**src/rtl/serial_uart_bridge_if.sv**
```systemverilog
// -----------------------------------------------------------------------------
// serial_uart_bridge_if
// Processor-side byte bus of the UART bridge.
//   serial_out      : byte from the processor to be transmitted
//   serial_wren_out : write strobe for serial_out
//   serial_rden_out : read strobe, pops the received byte
//   serial_in       : received byte presented to the processor (8'h00 when empty)
//   serial_valid_in : serial_in holds a valid byte
//   serial_ready_in : TX FIFO can accept a byte
// The master modport is the processor side; the slave modport is the bridge.
// -----------------------------------------------------------------------------
interface serial_uart_bridge_if;
  logic [7:0] serial_out;
  logic       serial_wren_out;
  logic       serial_rden_out;
  logic [7:0] serial_in;
  logic       serial_valid_in;
  logic       serial_ready_in;

  modport master (
    output serial_out, serial_wren_out, serial_rden_out,
    input  serial_in, serial_valid_in, serial_ready_in
  );

  modport slave (
    input  serial_out, serial_wren_out, serial_rden_out,
    output serial_in, serial_valid_in, serial_ready_in
  );
endinterface

```
**src/rtl/serial_uart_bridge.sv**
```systemverilog
// -----------------------------------------------------------------------------
// serial_uart_bridge
// Byte-wide processor bus to 8N1 UART bridge with a TX FIFO and an RX FIFO.
// Ports:
//   clock    : single clock, all state changes on the rising edge
//   reset    : asynchronous, active-high reset
//   bus      : processor byte bus (serial_uart_bridge_if, slave side)
//   uart_rx  : asynchronous serial line in, idle high
//   uart_tx  : registered serial line out, idle high
//   rx_error : sticky framing-error / overrun flag, cleared only by reset
// Parameters:
//   CLKS_PER_BIT : clocks per UART bit (even, >= 4)
//   FIFO_DEPTH   : entries per FIFO (power of two, >= 2)
// -----------------------------------------------------------------------------
module serial_uart_bridge #(
  parameter int CLKS_PER_BIT = 16,
  parameter int FIFO_DEPTH   = 4
) (
  input  logic                 clock,
  input  logic                 reset,
  serial_uart_bridge_if.slave  bus,
  input  logic                 uart_rx,
  output logic                 uart_tx,
  output logic                 rx_error
);

  localparam int PTR_W  = $clog2(FIFO_DEPTH);
  localparam int CNT_W  = PTR_W + 1;
  localparam int TICK_W = $clog2(CLKS_PER_BIT);

  localparam logic [PTR_W-1:0]  PTR_ONE    = PTR_W'(1);
  localparam logic [CNT_W-1:0]  CNT_ONE    = CNT_W'(1);
  localparam logic [CNT_W-1:0]  CNT_ZERO   = CNT_W'(0);
  localparam logic [CNT_W-1:0]  FULL_COUNT = CNT_W'(FIFO_DEPTH);
  localparam logic [TICK_W-1:0] TICK_ONE   = TICK_W'(1);
  localparam logic [TICK_W-1:0] LAST_TICK  = TICK_W'(CLKS_PER_BIT - 1);
  localparam logic [TICK_W-1:0] HALF_TICK  = TICK_W'(CLKS_PER_BIT / 2 - 1);

  localparam logic [1:0] ST_IDLE  = 2'd0;
  localparam logic [1:0] ST_START = 2'd1;
  localparam logic [1:0] ST_DATA  = 2'd2;
  localparam logic [1:0] ST_STOP  = 2'd3;

  // ---------------------------------------------------------------- TX side
  logic [7:0]        txMem [FIFO_DEPTH];
  logic [PTR_W-1:0]  txWrPtr, txRdPtr;
  logic [CNT_W-1:0]  txCount;
  logic [1:0]        txState;
  logic [TICK_W-1:0] txTick;
  logic [2:0]        txBitIdx;
  logic [7:0]        txShift;
  logic              txPush, txPop;

  assign bus.serial_ready_in = (txCount != FULL_COUNT);
  assign txPush = bus.serial_wren_out & bus.serial_ready_in;
  // The FSM takes the next byte the moment it is idle and something is queued.
  assign txPop  = (txState == ST_IDLE) & (txCount != CNT_ZERO);

  // TX FIFO storage; contents are don't-care while empty, so no reset.
  always_ff @(posedge clock) begin
    if (txPush) txMem[txWrPtr] <= bus.serial_out;
  end

  // TX FIFO pointers and occupancy; a push and pop on one edge cancel out.
  always_ff @(posedge clock or posedge reset) begin
    if (reset) begin
      txWrPtr <= {PTR_W{1'b0}};
      txRdPtr <= {PTR_W{1'b0}};
      txCount <= CNT_ZERO;
    end else begin
      if (txPush) txWrPtr <= txWrPtr + PTR_ONE;
      if (txPop)  txRdPtr <= txRdPtr + PTR_ONE;
      case ({txPush, txPop})
        2'b10:   txCount <= txCount + CNT_ONE;
        2'b01:   txCount <= txCount - CNT_ONE;
        default: txCount <= txCount;
      endcase
    end
  end

  // TX frame FSM; uart_tx is driven from the state register itself.
  always_ff @(posedge clock or posedge reset) begin
    if (reset) begin
      txState  <= ST_IDLE;
      txTick   <= {TICK_W{1'b0}};
      txBitIdx <= 3'd0;
      txShift  <= 8'h00;
      uart_tx  <= 1'b1;
    end else begin
      case (txState)
        ST_IDLE: begin
          txTick <= {TICK_W{1'b0}};
          if (txPop) begin
            txShift <= txMem[txRdPtr];
            uart_tx <= 1'b0;
            txState <= ST_START;
          end else begin
            uart_tx <= 1'b1;
          end
        end
        ST_START: begin
          if (txTick == LAST_TICK) begin
            txTick   <= {TICK_W{1'b0}};
            txBitIdx <= 3'd0;
            uart_tx  <= txShift[0];
            txState  <= ST_DATA;
          end else begin
            txTick <= txTick + TICK_ONE;
          end
        end
        ST_DATA: begin
          if (txTick == LAST_TICK) begin
            txTick <= {TICK_W{1'b0}};
            if (txBitIdx == 3'd7) begin
              uart_tx <= 1'b1;
              txState <= ST_STOP;
            end else begin
              // bit 0 is already on the line, so the next bit is shift[1]
              txBitIdx <= txBitIdx + 3'd1;
              uart_tx  <= txShift[1];
              txShift  <= {1'b0, txShift[7:1]};
            end
          end else begin
            txTick <= txTick + TICK_ONE;
          end
        end
        ST_STOP: begin
          if (txTick == LAST_TICK) begin
            txTick  <= {TICK_W{1'b0}};
            txState <= ST_IDLE;
          end else begin
            txTick <= txTick + TICK_ONE;
          end
        end
        default: begin
          txState <= ST_IDLE;
          uart_tx <= 1'b1;
        end
      endcase
    end
  end

  // ---------------------------------------------------------------- RX side
  logic              rxSync1, rxSync2, rxLast;
  logic [1:0]        rxState;
  logic [TICK_W-1:0] rxTick;
  logic [2:0]        rxBitIdx;
  logic [7:0]        rxShift;
  logic [7:0]        rxMem [FIFO_DEPTH];
  logic [PTR_W-1:0]  rxWrPtr, rxRdPtr;
  logic [CNT_W-1:0]  rxCount;
  logic              rxStopSample, rxPushReq, rxFrameErr;
  logic              rxValid, rxPop, rxFull, rxAccept, rxOverrun;

  // Stop bit is sampled on the last tick of STOP; its level decides push vs error.
  assign rxStopSample = (rxState == ST_STOP) & (rxTick == LAST_TICK);
  assign rxPushReq    = rxStopSample & rxSync2;
  assign rxFrameErr   = rxStopSample & ~rxSync2;

  assign rxValid   = (rxCount != CNT_ZERO);
  assign rxFull    = (rxCount == FULL_COUNT);
  assign rxPop     = bus.serial_rden_out & rxValid;
  // A full FIFO still takes the byte when the processor pops on the same edge.
  assign rxAccept  = rxPushReq & (~rxFull | rxPop);
  assign rxOverrun = rxPushReq & rxFull & ~rxPop;

  assign bus.serial_valid_in = rxValid;
  assign bus.serial_in       = rxValid ? rxMem[rxRdPtr] : 8'h00;

  // Two-flop synchronizer plus one history flop for falling-edge detection.
  always_ff @(posedge clock or posedge reset) begin
    if (reset) begin
      rxSync1 <= 1'b1;
      rxSync2 <= 1'b1;
      rxLast  <= 1'b1;
    end else begin
      rxSync1 <= uart_rx;
      rxSync2 <= rxSync1;
      rxLast  <= rxSync2;
    end
  end

  // RX frame FSM; START checks mid-bit so a short low glitch is ignored.
  always_ff @(posedge clock or posedge reset) begin
    if (reset) begin
      rxState  <= ST_IDLE;
      rxTick   <= {TICK_W{1'b0}};
      rxBitIdx <= 3'd0;
      rxShift  <= 8'h00;
    end else begin
      case (rxState)
        ST_IDLE: begin
          rxTick <= {TICK_W{1'b0}};
          if (rxLast & ~rxSync2) rxState <= ST_START;
        end
        ST_START: begin
          if (rxTick == HALF_TICK) begin
            rxTick   <= {TICK_W{1'b0}};
            rxBitIdx <= 3'd0;
            rxState  <= rxSync2 ? ST_IDLE : ST_DATA;
          end else begin
            rxTick <= rxTick + TICK_ONE;
          end
        end
        ST_DATA: begin
          if (rxTick == LAST_TICK) begin
            rxTick  <= {TICK_W{1'b0}};
            rxShift <= {rxSync2, rxShift[7:1]};
            if (rxBitIdx == 3'd7) begin
              rxState <= ST_STOP;
            end else begin
              rxBitIdx <= rxBitIdx + 3'd1;
            end
          end else begin
            rxTick <= rxTick + TICK_ONE;
          end
        end
        ST_STOP: begin
          if (rxTick == LAST_TICK) begin
            rxTick  <= {TICK_W{1'b0}};
            rxState <= ST_IDLE;
          end else begin
            rxTick <= rxTick + TICK_ONE;
          end
        end
        default: rxState <= ST_IDLE;
      endcase
    end
  end

  // RX FIFO storage; contents are don't-care while empty, so no reset.
  always_ff @(posedge clock) begin
    if (rxAccept) rxMem[rxWrPtr] <= rxShift;
  end

  // RX FIFO pointers, occupancy and the sticky error flag.
  always_ff @(posedge clock or posedge reset) begin
    if (reset) begin
      rxWrPtr  <= {PTR_W{1'b0}};
      rxRdPtr  <= {PTR_W{1'b0}};
      rxCount  <= CNT_ZERO;
      rx_error <= 1'b0;
    end else begin
      if (rxAccept) rxWrPtr <= rxWrPtr + PTR_ONE;
      if (rxPop)    rxRdPtr <= rxRdPtr + PTR_ONE;
      case ({rxAccept, rxPop})
        2'b10:   rxCount <= rxCount + CNT_ONE;
        2'b01:   rxCount <= rxCount - CNT_ONE;
        default: rxCount <= rxCount;
      endcase
      if (rxFrameErr | rxOverrun) rx_error <= 1'b1;
    end
  end

endmodule

```
**src/flat_wrapper.sv**
```systemverilog
// flat-port wrapper written by rule: the top's interface ports become plain ports
module serial_uart_bridge_flat 
#(
  parameter int CLKS_PER_BIT = 16,
  parameter int FIFO_DEPTH   = 4
)
  (clock, reset, uart_rx, uart_tx, rx_error, bus_serial_out, bus_serial_wren_out, bus_serial_rden_out, bus_serial_in, bus_serial_valid_in, bus_serial_ready_in);
  serial_uart_bridge_if bus_i ();
  input  logic clock;
  input  logic reset;
  input  logic uart_rx;
  output logic uart_tx;
  output logic rx_error;
  input wire logic [$bits(bus_i.serial_out)-1:0] bus_serial_out;
  input wire logic [$bits(bus_i.serial_wren_out)-1:0] bus_serial_wren_out;
  input wire logic [$bits(bus_i.serial_rden_out)-1:0] bus_serial_rden_out;
  output wire logic [$bits(bus_i.serial_in)-1:0] bus_serial_in;
  output wire logic [$bits(bus_i.serial_valid_in)-1:0] bus_serial_valid_in;
  output wire logic [$bits(bus_i.serial_ready_in)-1:0] bus_serial_ready_in;
  assign bus_i.serial_out = bus_serial_out;
  assign bus_i.serial_wren_out = bus_serial_wren_out;
  assign bus_i.serial_rden_out = bus_serial_rden_out;
  assign bus_serial_in = bus_i.serial_in;
  assign bus_serial_valid_in = bus_i.serial_valid_in;
  assign bus_serial_ready_in = bus_i.serial_ready_in;
  serial_uart_bridge #(.CLKS_PER_BIT(CLKS_PER_BIT), .FIFO_DEPTH(FIFO_DEPTH)) u_core (.clock(clock), .reset(reset), .bus(bus_i), .uart_rx(uart_rx), .uart_tx(uart_tx), .rx_error(rx_error));
endmodule
```
**config.mk**
```make
export PLATFORM = asap7
export DESIGN_NAME = serial_uart_bridge_flat
export DESIGN_NICKNAME = d
export VERILOG_FILES = /design/src/rtl/serial_uart_bridge_if.sv /design/src/rtl/serial_uart_bridge.sv /design/src/flat_wrapper.sv
export SDC_FILE = /design/constraint.sdc
export NUM_CORES = 1
export LEC_CHECK = 0
export ABC_AREA = 1
export BUFFER_PORTS_ARGS = -buffer_cell BUFx2_ASAP7_75t_R
export CORE_UTILIZATION = 45
export CORNER = TC
export CTS_CLUSTER_DIAMETER = 25
export DETAILED_ROUTE_END_ITERATION = 6
export GPL_TIMING_DRIVEN = 0
export HOLD_SLACK_MARGIN = 2.0
export PLACE_DENSITY_LB_ADDON = 0.15
export SYNTH_ARGS = -nofsm -noshare
export SYNTH_HDL_FRONTEND = slang
export SYNTH_SLANG_ARGS = --single-unit
```
**constraint.sdc**
```tcl
# times in ps, capacitances in fF
create_clock -name clock -period 290 [get_ports clock]
set_input_delay 29 -clock clock [delete_from_list [all_inputs] [get_ports clock]]
set_output_delay 29 -clock clock [all_outputs]
set_load 10 [all_outputs]
```
* Yosys cells after proc, flatten, opt, wreduce, memory -nomap -nowiden
Memories as Yosys holds them, arrays and structs flattened. Index checks and enable logic that the tools add are counted.
Word-level totals: register bits after elaboration 53, bits in writable memories 64, bits of input ports 13, output and inout port bits 12, memories kept 2
Cells by class: add/sub/neg operators 12, equality and inequality tests 29, mux-type cells 42, bitwise operators 15, reduce and logical (&&, ||, !) cells 19
Memories:
- u_core.rxMem | words 4, width 8, rd ports 1, clocked after Yosys merged registers in 0, wr ports 1, RTL line serial_uart_bridge.sv:149 | logic [7:0] rxMem [FIFO_DEPTH];
- u_core.txMem | words 4, width 8, rd ports 1, clocked after Yosys merged registers in 0, wr ports 1, RTL line serial_uart_bridge.sv:45 | logic [7:0] txMem [FIFO_DEPTH];
Operators with widths (count):
- 8-bit 2-to-1 mux | 4
- 3-bit case mux with 2 select lines | 4
- 2-bit 2-to-1 mux | 11
- 3-bit 2-to-1 mux | 6
- 2-bit by 1-bit != test with 1-bit output (second input constant) | 9
- 2-bit case mux with 4 select lines | 2
- 8-bit case mux with 2 select lines | 1
- 3-bit by 1-bit adder with 3-bit output (second input constant) | 4
- 2-bit equality test (second input constant) | 6
- 4-bit 2-to-1 mux | 3
- 4-bit case mux with 3 select lines | 1
- 4-bit AND reduction | 3
- 1-bit AND | 10
- 5-bit AND reduction | 2
- 2-bit nonzero test | 5
- 3-bit equality test (second input constant) | 3
- 3-bit nonzero test | 3
- 2-bit by 1-bit adder with 2-bit output (second input constant) | 4
- 4-bit by 1-bit adder with 4-bit output (second input constant) | 2
- 2-bit by 1-bit equality test with 1-bit output (second input constant) | 4
- 4-bit equality test (second input constant) | 2
- 1-bit 2-to-1 mux | 8
- 4-bit case mux with 2 select lines | 1
- 2-bit != test (second input constant) | 3
- other kinds (11) | 16

* Longest topological paths before layout
Gate-level depths: netlist (run 1).
depth in word-level cells 6, mapped depth 9

* Least setup slack after synthesis (run 1)
Ideal clock, no wire load.
path type register -> register, start point register u_core.txCount[1], end point memory u_core.txMem[0][1], setup time 20.8 ps, data arrival time 267.5 ps, data required time 269.2 ps, path slack 1.7 ps, cell stages (with the launch flop) 8, path buffers 2, period minus slack after synthesis 288.3 ps, cells stage by stage DFFASRHQNx1 -> AND2x2 -> NAND2x2 -> NAND2x1 -> OR3x1 -> BUFx3 -> BUFx4f -> AOI21x1
On the way: word-level cells in the longest chain between the ends 4
RTL lines:
- start: declaration | RTL line serial_uart_bridge.sv:47 | logic [CNT_W-1:0] txCount;
- start signal: assignment | RTL line serial_uart_bridge.sv:74 | 2'b10: txCount <= txCount + CNT_ONE;
- start signal: assignment | RTL line serial_uart_bridge.sv:75 | 2'b01: txCount <= txCount - CNT_ONE;
- start signal: assignment | RTL line serial_uart_bridge.sv:76 | default: txCount <= txCount;
- 3-bit != test | RTL line serial_uart_bridge.sv:54 | assign bus.serial_ready_in = (txCount != FULL_COUNT);
- named net bus_serial_ready_in | RTL line flat_wrapper.sv:19 | output wire logic [$bits(bus_i.serial_ready_in)-1:0] bus_serial_ready_in;
- 1-bit AND | RTL line serial_uart_bridge.sv:55 | assign txPush = bus.serial_wren_out & bus.serial_ready_in;
- 1-bit 2-to-1 mux | RTL line serial_uart_bridge.sv:61 | if (txPush) txMem[txWrPtr] <= bus.serial_out;
- 1-bit 2-to-1 mux (not written as such) | RTL line serial_uart_bridge.sv:61
- end: declaration | RTL line serial_uart_bridge.sv:45
The timed path passes the listed nets, and every way through them passes these cells.

* Final worst setup path (run 1)
start point register u_core.rxRdPtr[1], end point output bus_serial_in[0]
On the way: word-level cells in the longest chain between the ends 2
RTL lines:
- start: declaration | RTL line serial_uart_bridge.sv:150 | logic [PTR_W-1:0] rxWrPtr, rxRdPtr;
- start signal: assignment | RTL line serial_uart_bridge.sv:240 | rxRdPtr <= {PTR_W{1'b0}};
- start signal: assignment | RTL line serial_uart_bridge.sv:245 | if (rxPop) rxRdPtr <= rxRdPtr + PTR_ONE;
- memory 4 x 8 bit
- 8-bit 2-to-1 mux | RTL line serial_uart_bridge.sv:168 | assign bus.serial_in = rxValid ? rxMem[rxRdPtr] : 8'h00;
- end: declaration | RTL line flat_wrapper.sv:17 | output wire logic [$bits(bus_i.serial_in)-1:0] bus_serial_in;
No other way between the ends.

==> Flow_metrics.wiki, run 1 <==
{| class="wikitable"
! Metric !! Value
|-
| CTS tree || built
|-
| Routed via count divided by cell count || around 6
|-
| Final nets || about 800
|-
| Worst-path maximum fanout || 6
|-
| Count of vias placed by the detailed router || 5600
|-
| Post-layout minimum cycle time || approximately 330 ps
|-
| Warnings, synthesis || 1
|-
| Power density relative to cell area || roughly 20000 mW/mm2
|-
| Worst path slowest cell || DFFASRHQNx1
|-
| Area growth syn-to-layout || 21.8%
|-
| Tightest Pin Transition || 114 ps
|-
| Worst-case setup margin in the final layout || -35.1 ps
|-
| Number of clock sinks || 117
|-
| Data arrival, critical path || between 200 and 300 ps
|-
| Global-route M2 utilization || approximately 17%
|-
| Instance count after placement with tap cells included || 828
|-
| Clk slew on worst S/H paths || 14 ps
|-
| Port Buffers || 24
|-
| Number of design-rule violations left by the first detailed-router iteration || between 90 and 100
|-
| Setup repair after global routing missed its margin || true
|-
| Routed wire length || 1480 um
|-
| Cell count of the worst hold path || 5
|-
| Share of Yosys cell area claimed by the top area cell type || a little under a quarter
|-
| First-pass GRT wire length || between 2000 and 3000 um
|-
| Detailed-route wire length per cell || around 1.6 um
|-
| Filler-free cell count of the finished design || 910
|-
| Max-slew headroom || 64.3%
|-
| Worst hold margin || 5.06 ps
|-
| Maximum number of pins on one net before global-route repair || 32
|-
| Critical path's largest stage delay || 71 ps
|-
| Leading post-synthesis cells by cell area || DFFASRHQNx1, DFFHQNx1, NAND2x1
|-
| Floorplan Core Area || between 150 and 200 um2
|-
| Number of design rule violations left after detail routing || 0
|-
| Final Cycle Share || 112%
|-
| Largest vdd supply drop || around 6100 uV
|-
| Flop and latch count out of synthesis || around 120
|-
| Number of buffers created by CTS || 17
|-
| Unique masters post-synth || 32
|-
| Max-cap violations || 0
|-
| CTS H-tree depth || 4
|-
| Crit start category || register
|-
| CTS root buffer || BUFx4
|-
| Post-synth top area cell || DFFASRHQNx1
|-
| Total overflow reported by the global router || 0
|-
| Width of the chip || 15.9 um
|-
| Hpwl dp || roughly 1100 um
|-
| Syn Std Cell Area || between 80 and 90 um2
|-
| Proportion of layout cells with a drive suffix above 1 || a little under a quarter
|-
| Depth of the worst register-to-register path || 8
|-
| Timing-limited maximum frequency || slightly above 3000 MHz
|-
| Global-route track usage on M3 || between 10% and 20%
|-
| Starting Density || 45.7%
|-
| Routability congestion estimate from global placement || 0.561
|-
| Worst-path cell chain || BUFx3, BUFx6f, AO21x1, AO21x1, AOI21x1, BUFx6f
|-
| Post-synthesis sequential area ratio || between 40% and 50%
|-
| Total Die Area || 254 um2
|-
| Maximum buffer depth of the clock tree || 2
|-
| Static Leakage || between 0.09 and 0.1 uW
|-
| Class of the most critical hold timing path || in2reg
|-
| Overall track demand over capacity in global routing || around 7.7%
|-
| Sort of element at the end of the critical path || output port
|-
| Antenna diodes || 0
|-
| Insertion delay of the later-clocked pin in the worst-skew pair || slightly above 80 ps
|-
| Number of failing setup endpoints in the final timing report || 8
|-
| Post-Route Skew || about 5.6 ps
|-
| Filler Cell Count || ~1000
|-
| WS Path Type || reg2out
|-
| Vertical die dimension || 15.9 um
|-
| Standard-cell row count || 51
|-
| Result of the run || complete, but fails checks
|-
| Worst Path Required || around 260 ps
|-
| Final-report hold violation count || 0
|-
| Number of primary I/O pins || 25
|-
| Number of nets with antenna violations after detailed routing || 0
|-
| M4 track demand over resource in global routing || around 2.1%
|-
| Number of max-slew violations in the final report || 0
|-
| Post-Synthesis Cells || 649
|-
| Most heavily used metal layer in global routing || M2
|-
| Average cell area after synthesis || roughly 0.13 um2
|-
| 1st-pass router iterations || 2
|-
| Vias in the first global route || about 5400
|-
| Failing checks || setup timing
|}
==> registers in the layout, indices dropped and copies added, names as in the netlist, 4 cells and up <==
register / cells
u_core.txShift: 8
u_core.rxShift: 8
u_core.txTick: 4
u_core.rxMem: 32
u_core.txMem: 32
u_core.rxTick: 4
==> placed cells by master, fill, tap and decap left out, drive strengths merged <==
cell type / instances
DFFASRHQN: 53
AO21: 99
NOR2: 69
OR4: 1
AOI211: 1
NAND3: 5
OR3: 7
NAND2: 109
INV: 85
AOI22: 2
BUF: 131
OR2: 1
AND3: 10
XOR2: 12
OA21: 7
AOI21: 34
DFFHQN: 64
AND2: 7
OAI22: 6
OAI21: 49
TIEHI: 53
AO22: 3
==> metal layers <==
metal / wire length [um] / part of all wire, % / up-vias
M6: 0 / 0 / 0
M1: - / - / 2323
M3: 772 / 52 / 160
M2: 604 / 41 / 3088
M7: 0 / 0 / -
M5: 28 / 1.9 / 0
M4: 70 / 4.7 / 29
==> kinds of logic (layout without fill, tap and decap cells) <==
family          after synthesis  after routing  synth area share [%]
xor+xnor                     12             12                  2.20
buf+inv                     110            216                  7.61
flops                       117            117                  44.4
compound gates              201            201                  23.8
other cells                   1             53                0.0501
simple gates                208            209                  22.0
==> cell usage after synthesis <==
cell,count
OR4x1,1
NAND3x1,4
BUFx3,6
INVx2,2
AND3x2,1
NOR2x2,5
AOI22x1,2
OAI22x1,6
INVx1,79
INVx4,1
AND2x2,7
BUFx12f,2
OR3x1,7
AO22x1,3
OAI21x1,49
TIEHIx1,1
NAND2x2,3
NAND3x2,1
DFFHQNx1,64
AOI211x1,1
AOI21x1,34
NAND2x1,106
NOR2x1,63
BUFx4f,1
DFFASRHQNx1,53
XOR2x2,12
BUFx6f,6
BUFx2,13
AO21x1,99
OA21x2,7
OR2x2,1
AND3x1,9
==> where the power goes <==
| part | switching, uW | internal, uW | leakage (uW) |
|---|---|---|---|
| Combinational | 496 | 372 | 0.0595 |
| Sequential | 67.1 | 597 | 0.0229 |
| Clock | 198 | 429 | 0.00913 |
==> area by class of cell <==
class / count / area, um2 / area share [%]
Clock buffer: 29 / 5.99 / 5.63
Tap cell: 102 / 2.97 / 2.79
Inverter: 82 / 3.72 / 3.49
Clock inverter: 3 / 0.190 / 0.178
Buffer: 27 / 3.06 / 2.88
Multi-Input combinational cell: 422 / 42.4 / 39.8
Tie cell: 53 / 2.32 / 2.18
Sequential cell: 117 / 38.8 / 36.4
Timing Repair Buffer: 75 / 7.04 / 6.62
==> stage by stage <==
stage / TNS (ps) / setup WS (ps) / total power [uW] / cell area [um2] / utilization, %
3_3_place_gp: -147 / -21.0 / 1420 / 94.3 / 49.4
4_1_cts: -246 / -33.6 / 2150 / 105 / 54.9
6_report: -256 / -35.1 / 2160 / 106 / 55.7
3_5_place_dp: -80.5 / -16.7 / 1430 / 94.7 / 49.5
2_1_floorplan: 0 / 1.69 / 1330 / 89.6 / -
5_1_grt: -339 / -43.6 / 2230 / 106 / 55.7
==> worst max-delay path: cells and delay by family, from the launching register on <==
kind	cells	cell delay [ps]
DFF	1	71
buffers and inverters	3	77
AOI/OAI and AO/OA	3	63
==> worst paths after layout <==
| kind | from | endpoint | slack (ps) |
|---|---|---|---|
| setup / recovery | u_core.rxRdPtr[1]$_DFFE_PP0P_ | bus_serial_in[0] | -35 |
| hold / removal | bus_serial_out[6] | u_core.txMem[2][6]$_DFFE_PP_ | 5 |
| setup reg to reg | u_core.rxCount[0]$_DFFE_PP0P_ | u_core.rxMem[0][5]$_DFFE_PP_ | 9 |
| hold reg to reg | u_core.rxSync1$_DFF_PP1_ | u_core.rxSync2$_DFF_PP1_ | 47 |
| max in group asynchronous | reset | u_core.uart_tx$_DFFE_PP1P_ | 193 |
| min in group asynchronous | reset | u_core.rxBitIdx[1]$_DFFE_PP0P_ | 6 |
==> what timing repair did <==
action,4_1_cts,5_1_grt
endpoints found under the hold margin,61,5
resized for setup,32,10
pin swaps,10,9
hold buffers,24,4
setup buffers,12,10
setup endpoints to repair,17,52
cloned,1,0
No activity file was read; power rests on OpenSTA's default activity.
==> run 2, diff against run 1 <==
- PLACE_DENSITY: not set -> 0.63
- PLACE_DENSITY_LB_ADDON: 0.15 -> not set
==> run 2 against run 1 <==
The flow still finishes with violations (setup timing). Register-to-register slack got worse by 7 ps. Sequential share of layout area rose by 0.51 points. Total power fell by 5.8%. Final cell count fell by 0.11%. Hold slack improved by 1.5 ps. Critical path type unchanged. Highest routed layer unchanged.
==> Flow_metrics.wiki, run 2 (synthesis gave the netlist of run 1 again) <==
{| class="wikitable"
! Metric !! Value
|-
| Result of the run || complete, but fails checks (unchanged)
|-
| Failing checks || setup timing (unchanged)
|-
| Number of max-slew violations in the final report || 0 (unchanged)
|-
| Static Leakage || 0.0894 uW (was 0.0915 uW)
|-
| CTS tree || built (unchanged)
|-
| Starting Density || 45.7% (unchanged)
|-
| Sequential share of power || 32.8% (was 30.7%)
|-
| Routed wire length || 1470 um (was 1480 um)
|-
| Number of buffers created by CTS || 17 (unchanged)
|-
| Overall track demand over capacity in global routing || 7.58% (was 7.70%)
|-
| Max-slew headroom || 58.5% (was 64.3%)
|-
| Vertical die dimension || 15.9 um (unchanged)
|-
| Registers with the highest flip-flop counts || u_core.rxMem (32), u_core.txMem (32) (unchanged)
|-
| Floorplan Core Area || 191 um2 (unchanged)
|-
| Clk slew on worst S/H paths || 14 ps (about the same)
|-
| Worst-path cell chain || INVx2, BUFx6f, AO21x1, AO21x1, AOI21x1, BUFx6f (was BUFx3, BUFx6f, AO21x1, AO21x1, AOI21x1, BUFx6f)
|-
| Number of clock sinks || 117 (unchanged)
|-
| 1st-pass router iterations || 4 (was 2)
|-
| Final nets || 808 (unchanged)
|-
| Sort of element at the end of the critical path || output port (unchanged)
|-
| Total overflow reported by the global router || 0 (unchanged)
|-
| Worst-case setup margin in the final layout || -25.8 ps (was -35.1 ps)
|-
| Logic depth of the worst path, buffers included || 6 (unchanged)
|-
| Worst path slowest cell || DFFASRHQNx1 (unchanged)
|-
| Worst-path maximum fanout || 7 (was 6)
|-
| Tightest Pin Transition || 133 ps (was 114 ps)
|-
| Switching pwr || 750 uW (was 762 uW)
|-
| Total Die Area || 254 um2 (unchanged)
|-
| Share of power burned in the clock network || 25.4% (was 29.1%)
|-
| Most common cell after layout, fill and taps aside || NAND2x1 (unchanged)
|-
| Final-report hold violation count || 0 (unchanged)
|-
| Routability congestion estimate from global placement || 0.579 (was 0.561)
|-
| Filler Cell Count || 1012 (was 1014)
|-
| Routed via count divided by cell count || 6.28 (was 6.15)
|-
| CTS root buffer || BUFx4 (unchanged)
|-
| Worst hold margin || 6.51 ps (was 5.06 ps)
|-
| Cell count of the worst hold path || 5 (unchanged)
|-
| Proportion of layout cells with a drive suffix above 1 || 22.6% (was 22.5%)
|-
| Layout Cell Area excl Fill || 105 um2 (was 106 um2)
|-
| Crit start category || register (unchanged)
|-
| Number of failing setup endpoints in the final timing report || 8 (unchanged)
|-
| Standard-cell row count || 51 (unchanged)
|-
| Internal power component || 1280 uW (was 1400 uW)
|-
| Footprint of the flip-flops and latches || 38.8 um2 (unchanged)
|-
| WS Path Type || reg2out (unchanged)
|-
| Number of nets with antenna violations after detailed routing || 0 (unchanged)
|-
| Multi-input gate area || 42.2 um2 (was 42.4 um2)
|-
| Insertion delay of the later-clocked pin in the worst-skew pair || 83 ps (about the same)
|-
| Data arrival, critical path || 287 ps (was 296 ps)
|-
| Worst Path Required || 261 ps (about the same)
|-
| Post-Place Cell Area || 94.7 um2 (unchanged)
|-
| Number of primary I/O pins || 25 (unchanged)
|-
| Power density relative to cell area || 19400 mW/mm2 (was 20300 mW/mm2)
|-
| Maximum buffer depth of the clock tree || 2 (unchanged)
|-
| Post-Route Skew || 4.79 ps (was 5.58 ps)
|-
| Buf+Inv Stages, Crit Path || 3 (unchanged)
|-
| Kind of cell adding the most delay to the critical path || flip-flops (was buffers and inverters)
|-
| First-pass GRT wire length || 2470 um (was 2500 um)
|-
| Count of vias placed by the detailed router || 5704 (was 5600)
|-
| Highest-count cells in the layout ignoring fill and taps || NAND2x1, AO21x1, INVx1, DFFHQNx1 (was NAND2x1, AO21x1, INVx1, DFFHQNx1, NOR2x1)
|-
| Critical path's largest stage delay || 73 ps (was 71 ps)
|-
| Switch share || 36.8% (was 35.3%)
|-
| Width of the chip || 15.9 um (unchanged)
|-
| Largest vdd supply drop || 5620 uV (was 6050 uV)
|-
| Number of design rule violations left after detail routing || 0 (unchanged)
|-
| Area growth syn-to-layout || 20.2% (was 21.8%)
|-
| Relative contribution of combinational cells to total power || 41.8% (was 40.2%)
|-
| Setup repair after global routing missed its margin || true (unchanged)
|-
| Maximum number of pins on one net before global-route repair || 28 (was 32)
|-
| Vias in the first global route || 5528 (was 5387)
|-
| Number of design-rule violations left by the first detailed-router iteration || 73 (was 99)
|-
| Final Cycle Share || 109% (was 112%)
|-
| Antenna diodes || 0 (unchanged)
|-
| Port Buffers || 24 (unchanged)
|-
| Class of the most critical hold timing path || in2reg (unchanged)
|-
| Hpwl dp || 1080 um (was 1060 um)
|-
| CTS H-tree depth || 4 (unchanged)
|-
| Post-layout minimum cycle time || 316 ps (was 325 ps)
|-
| Detailed-route wire length per cell || 1.62 um (about the same)
|-
| Depth of the worst register-to-register path || 9 (was 8)
|-
| Timing-limited maximum frequency || 3170 MHz (was 3080 MHz)
|-
| Max-cap violations || 0 (unchanged)
|}
[run 2: cell count changes in the layout (fill, tap and decap cells not counted), moves of 2 or more]
cell,previous run,this run
BUFx4,1,4
BUFx24,3,0
BUFx3,22,17
INVx1,76,74
BUFx2,55,62
[run 2: worst min-delay path, stage by stage]
cell and delay, ps:
BUFx2 15, BUFx2 17, BUFx2 21, NOR2x1 12, AOI21x1 8
[run 2: timing repair]
action                                 CTS  global route
gates cloned                             1             1
setup buffers                            9             7
hold buffers                            34             0
pin swaps                                3             6
resized for setup                       35             9
setup endpoints to repair               17            48
endpoints found under the hold margin   64             0
[run 2: area by class of cell]
type	instances	area share, %
Sequential cell	117	36.9
Timing Repair Buffer	76	6.65
Tie cell	53	2.21
Tap cell	102	2.83
Buffer	26	2.88
Clock buffer	29	4.58
Clock inverter	2	0.139
Multi-Input combinational cell	422	40.2
Inverter	82	3.56
[run 2: final timing paths]
path,startpoint,to,slack [ps]
setup / recovery,u_core.rxRdPtr[1]$_DFFE_PP0P_,bus_serial_in[4],-26
hold / removal,bus_serial_out[5],u_core.txMem[2][5]$_DFFE_PP_,7
max in group asynchronous,reset,u_core.rxLast$_DFF_PP1_,182
setup reg to reg,u_core.rxCount[1]$_DFFE_PP0P_,u_core.rxMem[3][1]$_DFFE_PP_,2
min in group asynchronous,reset,u_core.txBitIdx[1]$_DFFE_PP0P_,9
hold reg to reg,u_core.rxSync1$_DFF_PP1_,u_core.rxSync2$_DFF_PP1_,44
[run 2: metal layers]
metal	vias to the layer above	track usage (%)	wire length, um
M3	166	16.7	796
M6	0	0	0
M7	-	0	0
M1	2322	-	-
M5	0	2.10	26
M2	3190	15.5	566
M4	26	2.40	83
[run 2: power by group through the flow]
stage	logic, uW	clock network [uW]	registers [uW]
after floorplan	652	0	677
after global placement	734	0	684
after detailed placement	745	0	686
after CTS	846	524	669
after global routing	885	541	674
final	849	517	668
[run 2: per-stage QoR]
step	utilization, %	setup slack (ps)	power, uW	TNS, ps	std cells
6_report	54.9	-25.8	2030	-197	909
5_1_grt	54.9	-39.5	2100	-333	909
4_1_cts	54.5	-26.5	2040	-204	903
3_5_place_dp	49.5	-14.2	1430	-65.0	828
3_3_place_gp	49.4	-22.0	1420	-143	827
2_1_floorplan	-	1.69	1330	0	701
==> run 3, diff against run 2 <==
- SKIP_CTS_REPAIR_TIMING: not set -> 1
==> run 3 against run 2 <==
Non-clock buffer count is 7 higher. The run still ends with setup timing unresolved. Total power increased by 0.39%. Via count rose by 0.32%. Clock-buffer cell count unchanged. Sequential share of layout area shrank 0.57 points.
==> Flow_metrics.wiki, run 3 (synthesis gave the netlist of run 1 again) <==
{| class="wikitable"
! Metric !! Value
|-
| Worst-case setup margin in the final layout || -35.4 ps (was -25.8 ps)
|-
| Most common cell after layout, fill and taps aside || AO21x1 (was NAND2x1)
|-
| Depth of the worst register-to-register path || 8 (was 9)
|-
| Overall track demand over capacity in global routing || 7.37% (was 7.58%)
|-
| Floorplan Core Area || 191 um2 (unchanged)
|-
| Number of design-rule violations left by the first detailed-router iteration || 80 (was 73)
|-
| Filler Cell Count || 1008 (was 1012)
|-
| Result of the run || complete, but fails checks (unchanged)
|-
| Critical path origin || u_core.rxRdPtr[1]$_DFFE_PP0P_ (unchanged)
|-
| Post-layout minimum cycle time || 325 ps (was 316 ps)
|-
| Max-slew headroom || 58.3% (was 58.5%)
|-
| Timing-limited maximum frequency || 3070 MHz (was 3170 MHz)
|-
| Routability congestion estimate from global placement || 0.579 (unchanged)
|-
| Multi-input gate area || 43.0 um2 (was 42.2 um2)
|-
| Total overflow reported by the global router || 0 (unchanged)
|-
| Class of the most critical hold timing path || in2reg (unchanged)
|-
| Worst Setup EP || bus_serial_in[5] (was bus_serial_in[4])
|-
| Setup repair after global routing missed its margin || true (unchanged)
|-
| Antenna diodes || 0 (unchanged)
|-
| Standard-cell row count || 51 (unchanged)
|-
| WS Path Type || reg2out (unchanged)
|-
| CTS H-tree depth || 4 (unchanged)
|-
| Worst hold margin || 4.94 ps (was 6.51 ps)
|-
| Number of max-slew violations in the final report || 0 (unchanged)
|-
| Clk slew on worst S/H paths || 14 ps (about the same)
|-
| Worst Path Required || 261 ps (about the same)
|-
| First-pass GRT wire length || 2410 um (was 2470 um)
|-
| Highest-count cells in the layout ignoring fill and taps || AO21x1, NAND2x1, INVx1, DFFHQNx1, NOR2x1 (was NAND2x1, AO21x1, INVx1, DFFHQNx1)
|-
| Layout Cell Area excl Fill || 107 um2 (was 105 um2)
|-
| Routed wire length || 1490 um (was 1470 um)
|-
| Vertical die dimension || 15.9 um (unchanged)
|-
| Final-report hold violation count || 0 (unchanged)
|-
| CTS root buffer || BUFx4 (unchanged)
|-
| Final Cycle Share || 112% (was 109%)
|-
| Max-cap violations || 0 (unchanged)
|-
| Width of the chip || 15.9 um (unchanged)
|-
| Power density relative to cell area || 19200 mW/mm2 (was 19400 mW/mm2)
|-
| Number of design rule violations left after detail routing || 0 (unchanged)
|-
| Vias in the first global route || 5341 (was 5528)
|-
| Registers with the highest flip-flop counts || u_core.rxMem (32), u_core.txMem (32) (unchanged)
|-
| Crit start category || register (unchanged)
|-
| Proportion of layout cells with a drive suffix above 1 || 24.9% (was 22.6%)
|-
| Post-Place Cell Area || 94.7 um2 (unchanged)
|-
| Endpoint of the worst-slack reg-to-reg timing path || u_core.rxCount[0]$_DFFE_PP0P_ (was u_core.rxMem[3][1]$_DFFE_PP_)
|-
| Post-Route Skew || 4.59 ps (was 4.79 ps)
|-
| Number of buffers created by CTS || 17 (unchanged)
|-
| Tightest Pin Transition || 134 ps (was 133 ps)
|-
| Count of vias placed by the detailed router || 5722 (was 5704)
|-
| Data arrival, critical path || 296 ps (was 287 ps)
|-
| Port Buffers || 24 (unchanged)
|-
| Failing checks || setup timing (unchanged)
|-
| Sort of element at the end of the critical path || output port (unchanged)
|-
| Footprint of the flip-flops and latches || 38.8 um2 (unchanged)
|-
| Number of nets with antenna violations after detailed routing || 0 (unchanged)
|-
| CTS tree || built (unchanged)
|-
| Total Die Area || 254 um2 (unchanged)
|-
| Final nets || 815 (was 808)
|-
| Worst R2R Start || u_core.rxCount[1]$_DFFE_PP0P_ (unchanged)
|-
| Largest vdd supply drop || 5620 uV (about the same)
|-
| Worst-path maximum fanout || 4 (was 7)
|-
| Number of failing setup endpoints in the final timing report || 9 (was 8)
|-
| Static Leakage || 0.0923 uW (was 0.0894 uW)
|-
| FF-to-FF setup slack || -7 ps (was 2 ps)
|-
| Insertion delay of the later-clocked pin in the worst-skew pair || 83 ps (about the same)
|-
| 1st-pass router iterations || 4 (unchanged)
|-
| Maximum number of pins on one net before global-route repair || 28 (unchanged)
|-
| Area growth syn-to-layout || 22.0% (was 20.2%)
|-
| Maximum buffer depth of the clock tree || 2 (unchanged)
|-
| Hpwl dp || 1080 um (unchanged)
|-
| Number of primary I/O pins || 25 (unchanged)
|-
| Routed via count divided by cell count || 6.25 (was 6.28)
|-
| Detailed-route wire length per cell || 1.63 um (was 1.62 um)
|-
| Starting Density || 45.7% (unchanged)
|-
| Number of clock sinks || 117 (unchanged)
|}
## run 3: report_power, final
group	internal (uW)	switching (uW)	total (uW)	leakage, uW
clock	329	188	517	0.00701
combinational	363	492	855	0.0624
sequential	597	73.0	670	0.0229
total	1290	753	2040	0.0923
## run 3: critical path: stages, from the launching register on
cell and delay [ps]:
DFFASRHQNx1 75, BUFx3 31, BUFx6f 18, AO21x1 21, AO21x1 25, AOI21x1 16, BUFx6f 26
## run 3: how the worst min path moves through the flow
stage / startpoint / end / slack (ps) / cells past startpoint
6_report: bus_serial_out[4] / u_core.txMem[2][4]$_DFFE_PP_ / 5 / 5
5_1_grt: bus_serial_out[2] / u_core.txMem[0][2]$_DFFE_PP_ / 2 / 5
4_1_cts: uart_rx / u_core.rxSync1$_DFF_PP1_ / -54 / 1
3_5_place_dp: uart_rx / u_core.rxSync1$_DFF_PP1_ / 35 / 1
3_3_place_gp: uart_rx / u_core.rxSync1$_DFF_PP1_ / 35 / 1
2_1_floorplan: uart_rx / u_core.rxSync1$_DFF_PP1_ / 19 / 0
## run 3: per-layer routing
| layer | vias up | wire [um] | global-route usage (%) |
|---|---|---|---|
| M1 | 2336 | - | - |
| M2 | 3201 | 578 | 15.2 |
| M7 | - | 0 | 0 |
| M6 | 0 | 0 | 0 |
| M3 | 161 | 811 | 16.0 |
| M5 | 0 | 25 | 2.13 |
| M4 | 24 | 73 | 2.43 |
## run 3: metrics by stage
| step | setup TNS [ps] | utilization [%] | total power, uW | setup slack [ps] | std cells |
|---|---|---|---|---|---|
| 3_5_place_dp | -65.0 | 49.5 | 1430 | -14.2 | 828 |
| 2_1_floorplan | 0 | - | 1330 | 1.69 | 701 |
| 4_1_cts | -796 | 52.1 | 1950 | -103 | 859 |
| 6_report | -250 | 55.8 | 2040 | -35.4 | 916 |
| 5_1_grt | -418 | 55.8 | 2110 | -46.5 | 916 |
| 3_3_place_gp | -143 | 49.4 | 1420 | -22.0 | 827 |
## run 3: layout make-up
| class | instances | area share, % |
|---|---|---|
| Buffer | 26 | 2.76 |
| Multi-Input combinational cell | 422 | 40.4 |
| Clock buffer | 29 | 4.51 |
| Tie cell | 53 | 2.17 |
| Tap cell | 102 | 2.79 |
| Sequential cell | 117 | 36.4 |
| Clock inverter | 2 | 0.137 |
| Inverter | 82 | 3.50 |
| Timing Repair Buffer | 83 | 7.39 |
